**config.mk**
```make
export PLATFORM = asap7
export DESIGN_NAME = iaoq_sequencer
export DESIGN_NICKNAME = d
export VERILOG_FILES = /design/src/rtl/iaoq_sequencer.sv
export SDC_FILE = /design/constraint.sdc
export NUM_CORES = 1
export LEC_CHECK = 0
export BUFFER_PORTS_ARGS = -buffer_cell BUFx2_ASAP7_75t_R
export CORE_ASPECT_RATIO = 1.2
export CORE_MARGIN = 1
export CORE_UTILIZATION = 36
export CORNER = BC
export CTS_CLUSTER_DIAMETER = 25
export DETAILED_ROUTE_END_ITERATION = 12
export HOLD_SLACK_MARGIN = 2.0
export PLACE_DENSITY = 0.71
export SLEW_MARGIN = 20
export SYNTH_ARGS = -nofsm -noshare
export SYNTH_HDL_FRONTEND = slang
export SYNTH_SLANG_ARGS = --single-unit
export TNS_END_PERCENT = 1
```
**constraint.sdc**
```tcl
# times in ps, capacitances in fF
create_clock -name clk -period 560 [get_ports clk]
set_clock_uncertainty 15 [all_clocks]
set_input_delay 168 -clock clk [delete_from_list [all_inputs] [get_ports clk]]
set_output_delay 168 -clock clk [all_outputs]
set_load 3 [all_outputs]
```
**src/rtl/iaoq_sequencer.sv**
```systemverilog
// IAOQ front/back sequencer for the fetch stage: delayed-branch advance, stall hold, flush redirect.
// Optional build macro IAOQ_STALL_COUNT_EN adds a saturating stall_cycles counter output.
module iaoq_sequencer #(
  parameter int AW         = 8,
  parameter int STEP       = 4,
  parameter int RESET_ADDR = 0
) (
  input  logic          clk,
  input  logic          reset,
  input  logic          start,
  input  logic          stall,
  input  logic          br_taken,
  input  logic [AW-1:0] br_target,
  input  logic          flush,
  input  logic [AW-1:0] flush_addr,
  output logic [AW-1:0] iaoq_front,
  output logic [AW-1:0] iaoq_back,
  output logic          front_le,
  output logic          fetch_valid,
`ifdef IAOQ_STALL_COUNT_EN
  output logic [7:0]    stall_cycles,
`endif
  output logic [1:0]    state
);

  typedef enum logic [1:0] {
    ST_IDLE  = 2'd0,
    ST_RUN   = 2'd1,
    ST_STALL = 2'd2,
    ST_FLUSH = 2'd3
  } state_t;

  typedef enum logic [1:0] {
    SEL_HOLD  = 2'd0,
    SEL_ADV   = 2'd1,
    SEL_REDIR = 2'd2
  } sel_t;

  localparam logic [AW-1:0] STEP_W  = AW'(STEP);
  localparam logic [AW-1:0] RST_FRONT = AW'(RESET_ADDR);
  localparam logic [AW-1:0] RST_BACK  = AW'(RESET_ADDR + STEP);

  state_t        state_q, state_d;
  sel_t          sel;
  logic [AW-1:0] front_q, front_d;
  logic [AW-1:0] back_q, back_d;

  // Priority in every active state is flush > stall > advance; IDLE only honours flush and start.
  always_comb begin
    state_d = state_q;
    sel     = SEL_HOLD;
    case (state_q)
      ST_IDLE: begin
        if (flush)      sel = SEL_REDIR;
        else if (start) state_d = ST_RUN;
      end
      ST_RUN: begin
        if (flush) begin
          sel     = SEL_REDIR;
          state_d = ST_FLUSH;
        end else if (stall) begin
          state_d = ST_STALL;
        end else begin
          sel = SEL_ADV;
        end
      end
      ST_STALL: begin
        if (flush) begin
          sel     = SEL_REDIR;
          state_d = ST_FLUSH;
        end else if (!stall) begin
          sel     = SEL_ADV;
          state_d = ST_RUN;
        end
      end
      ST_FLUSH: begin
        if (flush) sel = SEL_REDIR;
        else       state_d = ST_RUN;
      end
      default: state_d = ST_IDLE;
    endcase
  end

  always_comb begin
    front_d = front_q;
    back_d  = back_q;
    case (sel)
      SEL_ADV: begin
        front_d = back_q;
        back_d  = br_taken ? br_target : back_q + STEP_W;
      end
      SEL_REDIR: begin
        front_d = flush_addr;
        back_d  = flush_addr + STEP_W;
      end
      default: ;
    endcase
  end

  always_ff @(posedge clk) begin
    if (!reset) begin
      state_q <= ST_IDLE;
      front_q <= RST_FRONT;
      back_q  <= RST_BACK;
    end else begin
      state_q <= state_d;
      front_q <= front_d;
      back_q  <= back_d;
    end
  end

  assign iaoq_front  = front_q;
  assign iaoq_back   = back_q;
  assign state       = state_q;
  assign fetch_valid = (state_q == ST_RUN);
  assign front_le    = reset && (sel != SEL_HOLD);

`ifdef IAOQ_STALL_COUNT_EN
  logic [7:0] stall_cnt_q, stall_cnt_d;

  // A flush clears the count even when it arrives while stalled.
  always_comb begin
    stall_cnt_d = stall_cnt_q;
    if (flush)
      stall_cnt_d = 8'h00;
    else if (state_q == ST_STALL && stall_cnt_q != 8'hFF)
      stall_cnt_d = stall_cnt_q + 8'h01;
  end

  always_ff @(posedge clk) begin
    if (!reset) stall_cnt_q <= 8'h00;
    else        stall_cnt_q <= stall_cnt_d;
  end

  assign stall_cycles = stall_cnt_q;
`endif

endmodule

```
==> metrics.sh, run 1 <==
POST_SYNTH_MAIN_AREA_CONTRIBUTORS='DFFHQNx1 (31%), INVx1 (6.5%), AND2x2 (6.2%), OA21x2 (6.1%), OA211x2 (5.5%)'
PLACE_INST=230
CTS.REPAIR_TIMING.SETUP_BUFFER_COUNT=0
SEQPWRFRAC=0.443
CAP_VIOL_MAX_COUNT=0
GRT_PASS1_VIAS=1385
CLK_NETWORK_PWR_SHARE=0.211
DIE_SPAN_X_UM=8.25
GRT_SETUP_UNREPAIRED='no'
DIE_OUTLINE_HEIGHT_UM=9.50
SYN_INST=139
ROUTED_VIA_DENSITY=5.85
DP_HPWL_UM=287
EFFECTIVE_UTILIZATION_AT_FLOORPLAN=0.373
DIE_AREA_UM2=78.3
YOSYSUNIQUECELLTYPES=32
WORSTSETUPPATHTYPE='in -> out'
WL_PER_CELL_UM=1.56
POWER_REPORT.INTERNAL_TOTAL_mW=0.0893
GLOBAL_ROUTE_WIRE_LENGTH_BEFORE_REPAIR_UM=593
GRT_START_MAX_NET_PINS=16
REPORT.FINAL.SLEW_VIOL_COUNT=0
NUM_ANTENNA_CELLS=0
POWER.DENSITY_nW_PER_UM2=6220
CLK-INSERTION-DELAY-LATE_PS=34
WORST-ENDPOINT-REQUIRED_PS=377
DRT-M2-WL_UM=139
MAXSLEWHEADROOM=0.844
POST-SYNTH-TOP-COUNT-CELL='INVx1'
CLK_TRANSITION_REPORTED_PATHS_PS=25
DRTANTENNAVIOLNETS=0
IO_PINS=42
WORST_IR_DROP_VDD_V=0.00108
SYNTHFLOPTYPE='DFFHQNx1'
DRT-TOTAL-WL_UM=365
NUMBER_OF_SYNTHESIZED_REGISTER_BITS=18
SWITCHING_POWER_mW=0.0435
M3WIRELENGTH_UM=169
POST_SYNTH_INSTANCE_AREA_UM2=16.9
SYNTH.TOP_CELL.AREA_SHARE=0.311
CTS_HTREE_LEVELS=1
POST_SYNTH_MOST_FREQUENT_CELLS='INVx1 (25), DFFHQNx1 (18), AND2x2 (12), OA21x2 (10), AO21x1 (9)'
WORSTSETUPSTARTPOINTTYPE='input port'
SETUP-TNS-FINAL_PS=0
CTS_TREE='built'
POWER_LEAKAGE_nW=12.6
CTS_SINKS=18
FINAL_CELLS=234
NUMCTSBUFFERS=3
DP_SLACK_PS=103
SYNTHARSTFLOPSHARE=0
WORST_SLEW_PIN_SLEW_PS=49.8
CRITICAL_PATH_PEAK_FANOUT=15
DESIGN.CORE.AREA_UM2=45.3
POST_CTS_HOLD_BUFFER_COUNT=0
HP-CLASS='reg -> reg'
TIMING.FINAL.SETUP_VIOLATIONS=0
OUTCOME='completed'
ROOT_BUFFER='BUFx2'
AREA_GROWTH_SYN_TO_LAYOUT_PCT=26.5
GRT_OVERFLOW_TOTAL=0
FINALHOLDVIOLCOUNT=0
NETS=203
CLOCK.FMAX_GHz=2.18
ROUTABILITYCONGESTION=0.495
SYNTH_NETS=161
GRT_UTIL_ALL_LAYERS=0.0601
DRC_VIOLATIONS_LEFT=0
SYNTHDOMINANTAREACELLTYPE='DFFHQNx1'
COMB_POWER_SHARE=0.347
LAYOUT_SETUP_WS_PS=101
NUM_VIAS=1369
SYN_AREA_PER_CELL_UM2=0.121
WORSTPATHARRIVAL_PS=276
DRT_FIRST_PASS_ITERS=2
YOSYSSEQAREASHARE=0.311
PLACEMENTROWS=27
TIMING.CRITICAL_PATH.TO_TYPE='output port'
DRIVE_ABOVE_1_SHARE=0.522
M4ROUTEDLENGTH_UM=29
DRT_ITER0_MARKERS=63
NETSWITCHINGFRACTION=0.327
YS_WARN_COUNT=1
CTS_REPAIR_RESIZE_COUNT=0
PORT-BUFFER-COUNT=41
CTS_MAX_PATH_BUFFERS=2
FINALCRITICALPERIOD_PS=459
FINAL.PERIOD_UTILIZATION=0.819
## state kept, by name, indices dropped and copies added (netlist names)
name / cells
iaoq_back: 8
iaoq_front: 8
state: 2
## final timing paths
path                                   start                    endpoint  slack [ps]  depth (start not counted)
setup / recovery                       flush                    front_le         101                          5
hold / removal    iaoq_front[2]$_SDFFE_PN0P_  iaoq_front[2]$_SDFFE_PN0P_          35                          2
setup reg to reg       state[1]$_SDFFE_PN0P_   iaoq_back[3]$_SDFFE_PN0P_         376                          5
hold reg to reg   iaoq_front[2]$_SDFFE_PN0P_  iaoq_front[2]$_SDFFE_PN0P_          35                          2
## area by class of cell
type	count	area, um2
Inverter	26	1.15
Sequential cell	18	5.25
Multi-Input combinational cell	90	9.96
Tap cell	54	1.57
Clock buffer	4	0.335
Fill cell	235	23.9
Timing Repair Buffer	42	3.08
## worst max-delay path, cell delays in order
cell	delay (ps)
BUFx2	27
INVx2	30
OAI21x1	15
AND2x2	17
BUFx2	16
## power groups by stage
stage               Sequential, mW  Clock [mW]  Combinational, mW
floorplan                   0.0600           0             0.0349
global placement            0.0607           0             0.0461
detailed placement          0.0606           0             0.0462
CTS                         0.0588      0.0284             0.0463
global route                0.0592      0.0297             0.0481
finish                      0.0588      0.0280             0.0461
## logic make-up after synthesis
family / count (synthesis) / share of synthesized area
DFF: 18 / 0.311
and+or+nand+nor: 41 / 0.225
xor gates and xnor gates: 7 / 0.0674
buffers and inverters: 31 / 0.0985
AOI/OAI and AO/OA: 42 / 0.298
## stage by stage
step | power [mW] | hold WS [ps] | utilization | area (um2)
CTS | 0.133 | 35.2 | 0.471 | 21.3
floorplan | 0.0949 | 31.0 | - | 16.9
finish | 0.133 | 34.9 | 0.471 | 21.3
global route | 0.137 | 37.6 | 0.471 | 21.3
detailed placement | 0.107 | 34.4 | 0.464 | 21.0
global placement | 0.107 | 34.0 | 0.464 | 21.0
## metal layers
layer	up-vias	track usage	part of all wire
M7	-	0	0
M6	0	0	0
M5	0	0.0353	0.068
M4	28	0.0144	0.079
M3	93	0.119	0.46
M2	689	0.125	0.38
M1	559	-	-
## layout by cell type, fill, tap and decap left out, types with 2 or more instances in the layout
cell,netlist,final
XNOR2x2,4,4
OAI22x1,2,2
BUFx2,3,44
OA21x2,10,10
OR2x2,3,3
NAND2x1,7,7
DFFHQNx1,18,18
AND5x1,2,2
OA211x2,8,8
OR3x1,4,4
OA222x2,3,3
INVx1,25,25
AO21x1,9,9
XOR2x2,2,2
OAI21x1,3,3
AND2x2,12,12
OR3x4,2,2
AND3x1,4,4
NOR2x1,4,4
Note: power is estimated with default switching activity, not from simulation.
==> run 2: changes to the inputs <==
- clock period: 560 -> 465 ps (I/O delays scaled with it)
==> metrics.sh, run 2 (synthesized netlist as in run 1, its figures left out) <==
DESIGN.CORE.AREA_UM2=45.3  # unchanged
CTS_SINKS=18  # unchanged
CRITICAL_PATH.TOP_DELAY_FAMILY='buffers and inverters'
DRIVE_ABOVE_1_SHARE=0.520  # -0.00267
ROOT_BUFFER='BUFx2'
CRIT_PATH_TOP_DELAY_CELL='INVx2'
TIMING.CRITICAL_PATH.TO_TYPE='output port'
FINALHOLDVIOLCOUNT=0  # unchanged
CRIT_CHAIN='BUFx2 > INVx2 > OAI21x1 > AND2x2 > BUFx2'
TOTAL_POWER_mW=0.153  # +15%
WORSTSETUPPATHTYPE='in -> out'
POWER.DENSITY_nW_PER_UM2=7220  # +16%
CAP_VIOL_MAX_COUNT=0  # unchanged
WL_PER_CELL_UM=1.56  # -0.12%
NUM_ANTENNA_CELLS=0  # unchanged
CTS_REPAIR_RESIZE_COUNT=0  # unchanged
ROUTED_VIA_DENSITY=5.89  # +0.65%
WORSTSETUPSTARTPOINTTYPE='input port'
CRITICAL_PATH.MOST_COMMON_CELL='BUFx2'
DRT_FIRST_PASS_ITERS=2  # unchanged
IO_PINS=42  # unchanged
GLOBAL_ROUTE_WIRE_LENGTH_BEFORE_REPAIR_UM=584  # -1.5%
GRT_PASS1_VIAS=1358  # -1.9%
POWER_REPORT.INTERNAL_TOTAL_mW=0.102  # +15%
NUM-FILL-CELLS=251  # +6.8%
DP_SLACK_PS=64.5  # -38.1 ps
SWITCHING_POWER_mW=0.0508  # +17%
PLACE_INST=230  # unchanged
NETS=203  # unchanged
WORSTPATHARRIVAL_PS=247  # -29 ps
LAYOUT_SETUP_WS_PS=63.7  # -37.5 ps
CLK_NETWORK_PWR_SHARE=0.177  # -0.034
CTS.REPAIR_TIMING.SETUP_BUFFER_COUNT=0  # unchanged
HP-CLASS='reg -> reg'
CLK_TRANSITION_REPORTED_PATHS_PS=23  # about the same
MULTI_INPUT_AREA_UM2=9.96  # unchanged
FINAL_CELLS=233  # -0.43%
DIE_OUTLINE_HEIGHT_UM=9.50  # unchanged
REGAREA_UM2=5.25  # unchanged
DRC_VIOLATIONS_LEFT=0  # unchanged
GRT_SETUP_UNREPAIRED='no'
DRT-TOTAL-WL_UM=363  # -0.55%
FINALCRITICALPERIOD_PS=401
DP_HPWL_UM=289  # +0.66%
ROUTABILITYCONGESTION=0.495  # about the same
WORST-ENDPOINT-REQUIRED_PS=311  # -67 ps
TIMING.FINAL.SETUP_VIOLATIONS=0  # unchanged
WORST_PATH_LARGEST_CELL_DELAY_PS=29  # about the same
NUM_VIAS=1372  # +0.22%
AREA_GROWTH_SYN_TO_LAYOUT_PCT=25.8
CTS_HTREE_LEVELS=1  # unchanged
LAYOUT_COMMON_CELLS='BUFx2 (44), INVx1 (25), DFFHQNx1 (18), AND2x2 (12), OA21x2 (10)'
COMB_POWER_SHARE=0.361  # +0.014
WORST_IR_DROP_VDD_V=0.00136  # +26%
DRT_ITER0_MARKERS=68  # +7.9%
OUTCOME='completed'
FINAL.PERIOD_UTILIZATION=0.863
CTS_MAX_PATH_BUFFERS=2  # unchanged
CLK-INSERTION-DELAY-LATE_PS=33  # about the same
GRT_UTIL_ALL_LAYERS=0.0601  # about the same
CRITICAL_PATH_PEAK_FANOUT=15  # unchanged
PLACEMENTROWS=27  # unchanged
MOSTFREQUENTLAYOUTCELL='BUFx2'
NETSWITCHINGFRACTION=0.331  # +0.00408
EFFECTIVE_UTILIZATION_AT_FLOORPLAN=0.373  # unchanged
GRT_START_MAX_NET_PINS=16  # unchanged
SETUP-TNS-FINAL_PS=0  # unchanged
CRIT_BUF_INV=3  # unchanged
DIE_AREA_UM2=78.3  # unchanged
CTS_TREE='built'
DIE_SPAN_X_UM=8.25  # unchanged
WORST_SLEW_PIN_SLEW_PS=49.6  # -0.180 ps
CLOCK.FMAX_GHz=2.49
GRT_OVERFLOW_TOTAL=0  # unchanged
DRTANTENNAVIOLNETS=0  # unchanged
POWER_LEAKAGE_nW=12.5  # -0.69%
PORT-BUFFER-COUNT=41  # unchanged
REPORT.FINAL.SLEW_VIOL_COUNT=0  # unchanged
SEQPWRFRAC=0.461  # +0.018
NUMCTSBUFFERS=3  # unchanged
MAXSLEWHEADROOM=0.845  # about the same
POST_CTS_HOLD_BUFFER_COUNT=0  # unchanged
==> run 2: cell count changes in the layout (fill, tap and decap cells not counted) <==
cell    before  now
BUFx4f       1    0
==> run 2: through the flow <==
step	hold slack, ps	instance area, um2	utilization
after floorplan	31.0	16.9	-
after global placement	34.2	21.0	0.464
after global routing	36.2	21.2	0.469
after CTS	34.9	21.2	0.469
after detailed placement	34.2	21.0	0.464
final	34.7	21.2	0.469
==> run 2: cell type report <==
type	instances	share of cell area
clock buffer	3	0.0103
inverter	26	0.0543
multi-input combinational	90	0.469
sequential	18	0.247
tap	54	0.0742
timing repair buffer	42	0.145
==> run 2: power groups by stage <==
stage	combinational, mW	clock [mW]	sequential, mW
6_report	0.0554	0.0272	0.0707
4_1_cts	0.0557	0.0275	0.0708
3_3_place_gp	0.0555	0	0.0730
3_5_place_dp	0.0556	0	0.0730
5_1_grt	0.0578	0.0290	0.0712
2_1_floorplan	0.0420	0	0.0723
==> run 2: layer usage <==
layer	share of wire	up-vias	wire length, um	global-route usage
M2	0.38	708	138	0.122
M4	0.083	29	30	0.0170
M5	0.074	0	27	0.0370
M7	0	-	0	0
M6	0	0	0	0
M3	0.46	77	167	0.118
M1	-	558	-	-
==> run 2: worst paths after layout <==
path / depth (start not counted) / end / from / slack [ps]
hold reg to reg: 2 / iaoq_front[2]$_SDFFE_PN0P_ / iaoq_front[2]$_SDFFE_PN0P_ / 35
setup reg to reg: 5 / iaoq_back[2]$_SDFFE_PN1P_ / state[1]$_SDFFE_PN0P_ / 280
hold / removal: 2 / iaoq_front[2]$_SDFFE_PN0P_ / iaoq_front[2]$_SDFFE_PN0P_ / 35
setup / recovery: 5 / front_le / flush / 64
==> run 2: worst register-to-register path, stage delays in order, from the launching register on <==
cell      delay, ps
DFFHQNx1         53
XNOR2x1          25
OAI21x1          12
BUFx3            25
OA211x2          36
OR3x1            20
==> run 3: changes to the inputs <==
- CORE_UTILIZATION: 36 -> 51
- GPL_ROUTABILITY_DRIVEN: not set -> 0
- PLACE_DENSITY: 0.71 -> 0.9
==> metrics.sh, run 3 (synthesized netlist as in run 1, its figures left out) <==
GRT_SETUP_UNREPAIRED='no'
ROUTED_VIA_DENSITY=6.12  # +3.9%
CRIT_PATH_TOP_DELAY_CELL='INVx2'
CTS.REPAIR_TIMING.SETUP_BUFFER_COUNT=0  # unchanged
LAYOUT_COMMON_CELLS='BUFx2 (44), INVx1 (25), DFFHQNx1 (18), AND2x2 (12), OA21x2 (10)'
DRT_FIRST_PASS_ITERS=4  # +2
DESIGN.CORE.AREA_UM2=32.2  # -29%
GRT_UTIL_ALL_LAYERS=0.0758  # +0.0157
WORST_SLEW_PIN_SLEW_PS=53.3  # +3.70 ps
WORST-ENDPOINT-REQUIRED_PS=311  # about the same
NETS=203  # unchanged
REGAREA_UM2=5.25  # unchanged
CTS_HTREE_LEVELS=1  # unchanged
LAYOUT_SETUP_WS_PS=64.4  # +0.632 ps
CTS_REPAIR_RESIZE_COUNT=0  # unchanged
DRT-TOTAL-WL_UM=360  # -0.83%
WORST_HOLD_SLACK_PS=33.3  # -1.42 ps
CLOCK.FMAX_GHz=2.50  # +0.16%
TIMING.FINAL.SETUP_VIOLATIONS=0  # unchanged
DRT_ITER0_MARKERS=47  # -31%
CAP_VIOL_MAX_COUNT=0  # unchanged
NUMCTSBUFFERS=3  # unchanged
HP-CLASS='reg -> reg'
CLK_NETWORK_PWR_SHARE=0.208  # +0.031
GLOBAL_ROUTE_WIRE_LENGTH_BEFORE_REPAIR_UM=587  # +0.51%
MAXSLEWHEADROOM=0.833  # -0.0116
NUM_ANTENNA_CELLS=0  # unchanged
POST_CTS_HOLD_BUFFER_COUNT=0  # unchanged
FINAL_CORE_UTILIZATION=0.656  # +0.187
EFFECTIVE_UTILIZATION_AT_FLOORPLAN=0.524  # +0.151
SETUP-TNS-FINAL_PS=0  # unchanged
POWER_LEAKAGE_nW=12.6  # +0.69%
TOTAL_POWER_mW=0.160  # +4.2%
WORSTSETUPSTARTPOINTTYPE='input port'
CRIT_BUF_INV=3  # unchanged
DIE_SPAN_X_UM=7.25  # -12%
POWER_REPORT.INTERNAL_TOTAL_mW=0.108  # +5.0%
DP_HPWL_UM=288  # -0.62%
PLACED_CELL_AREA_UM2=20.8  # -1.1%
TIMING.CRITICAL_PATH.TO_TYPE='output port'
MOSTFREQUENTLAYOUTCELL='BUFx2'
NUM_VIAS=1383  # +0.80%
CRITICAL_PATH.TOP_DELAY_FAMILY='buffers and inverters'
WL_PER_CELL_UM=1.59  # +2.2%
COMB_POWER_SHARE=0.349  # -0.012
OUTCOME='completed'
DRT-M2-WL_UM=121  # -12%
POWER.DENSITY_nW_PER_UM2=7570  # +4.8%
PLACEMENTROWS=23  # -15%
CRITICAL_PATH.MOST_COMMON_CELL='BUFx2'
ROOT_BUFFER='BUFx2'
WORST_PATH_LARGEST_CELL_DELAY_PS=30  # about the same
WORSTPATHARRIVAL_PS=246  # about the same
CTS_MAX_PATH_BUFFERS=2  # unchanged
WORSTSETUPPATHTYPE='in -> out'
PLACE_INST=222  # -3.5%
CRIT_CHAIN='BUFx2 > INVx2 > OAI21x1 > AND2x2 > BUFx2'
AREA_GROWTH_SYN_TO_LAYOUT_PCT=25.2
M4ROUTEDLENGTH_UM=41  # +37%
GRT_START_MAX_NET_PINS=16  # unchanged
CTS_TREE='built'
NETSWITCHINGFRACTION=0.327  # -0.00472
IO_PINS=42  # unchanged
CLK_TRANSITION_REPORTED_PATHS_PS=24  # about the same
CRITICAL_PATH_PEAK_FANOUT=15  # unchanged
M3WIRELENGTH_UM=182  # +9.0%
NUM-FILL-CELLS=190  # -24%
GRT_OVERFLOW_TOTAL=0  # unchanged
FINALHOLDVIOLCOUNT=0  # unchanged
POST-ROUTE-CELL-AREA_UM2=21.1  # -0.55%
DRC_VIOLATIONS_LEFT=0  # unchanged
SEQPWRFRAC=0.443  # -0.018
DRTANTENNAVIOLNETS=0  # unchanged
CLK-INSERTION-DELAY-LATE_PS=34  # about the same
FINAL.PERIOD_UTILIZATION=0.862  # -0.00136
FINAL_CELLS=226  # -3.0%
GRT_PASS1_VIAS=1351  # -0.52%
PORT-BUFFER-COUNT=41  # unchanged
FINALCRITICALPERIOD_PS=401  # -0.632 ps
SWITCHING_POWER_mW=0.0522  # +2.8%
DIE_OUTLINE_HEIGHT_UM=8.30  # -13%
CTS_SINKS=18  # unchanged
MULTI_INPUT_AREA_UM2=9.96  # unchanged
DIE_AREA_UM2=60.2  # -23%
REPORT.FINAL.SLEW_VIOL_COUNT=0  # unchanged
DP_SLACK_PS=65.3  # +0.817 ps
DRIVE_ABOVE_1_SHARE=0.522  # +0.00267
WORST_IR_DROP_VDD_V=0.00341  # +150%
## run 3: changes by cell type in the layout (fill, tap and decap cells not counted), sizes merged
cell	delta
BUF	+1
## run 3: final cells by class
| type | count | area share |
|---|---|---|
| Inverter | 26 | 0.0546 |
| Multi-Input combinational cell | 90 | 0.472 |
| Sequential cell | 18 | 0.249 |
| Timing Repair Buffer | 42 | 0.146 |
| Tap cell | 46 | 0.0635 |
| Clock buffer | 4 | 0.0159 |
## run 3: path summary, 6_finish.rpt
kind / slack (ps) / start / cells after the start / endpoint
worst max-delay path: 64 / flush / 5 / front_le
worst min register to register: 33 / iaoq_front[2]$_SDFFE_PN0P_ / 2 / iaoq_front[2]$_SDFFE_PN0P_
worst min-delay path: 33 / iaoq_front[2]$_SDFFE_PN0P_ / 2 / iaoq_front[2]$_SDFFE_PN0P_
worst max register to register: 281 / state[1]$_SDFFE_PN0P_ / 5 / iaoq_back[2]$_SDFFE_PN1P_
## run 3: tightest hold or removal path, cell delays in order, from the launching register on
cell      delay (ps)
DFFHQNx1          40
OA22x2            16
AOI21x1            6
## run 3: layer usage
metal | vias to the layer above | global-route usage | part of all wire
M7 | - | 0 | 0
M6 | 0 | 0 | 0
M5 | 0 | 0.0267 | 0.042
M4 | 19 | 0.0278 | 0.11
M3 | 106 | 0.154 | 0.51
M2 | 699 | 0.160 | 0.34
M1 | 559 | - | -
## run 3: power groups by stage
stage | Combinational (mW) | Clock [mW] | Sequential (mW)
2_1_floorplan | 0.0420 | 0 | 0.0723
3_3_place_gp | 0.0549 | 0 | 0.0729
3_5_place_dp | 0.0557 | 0 | 0.0731
4_1_cts | 0.0559 | 0.0334 | 0.0709
5_1_grt | 0.0580 | 0.0347 | 0.0713
6_report | 0.0557 | 0.0333 | 0.0708
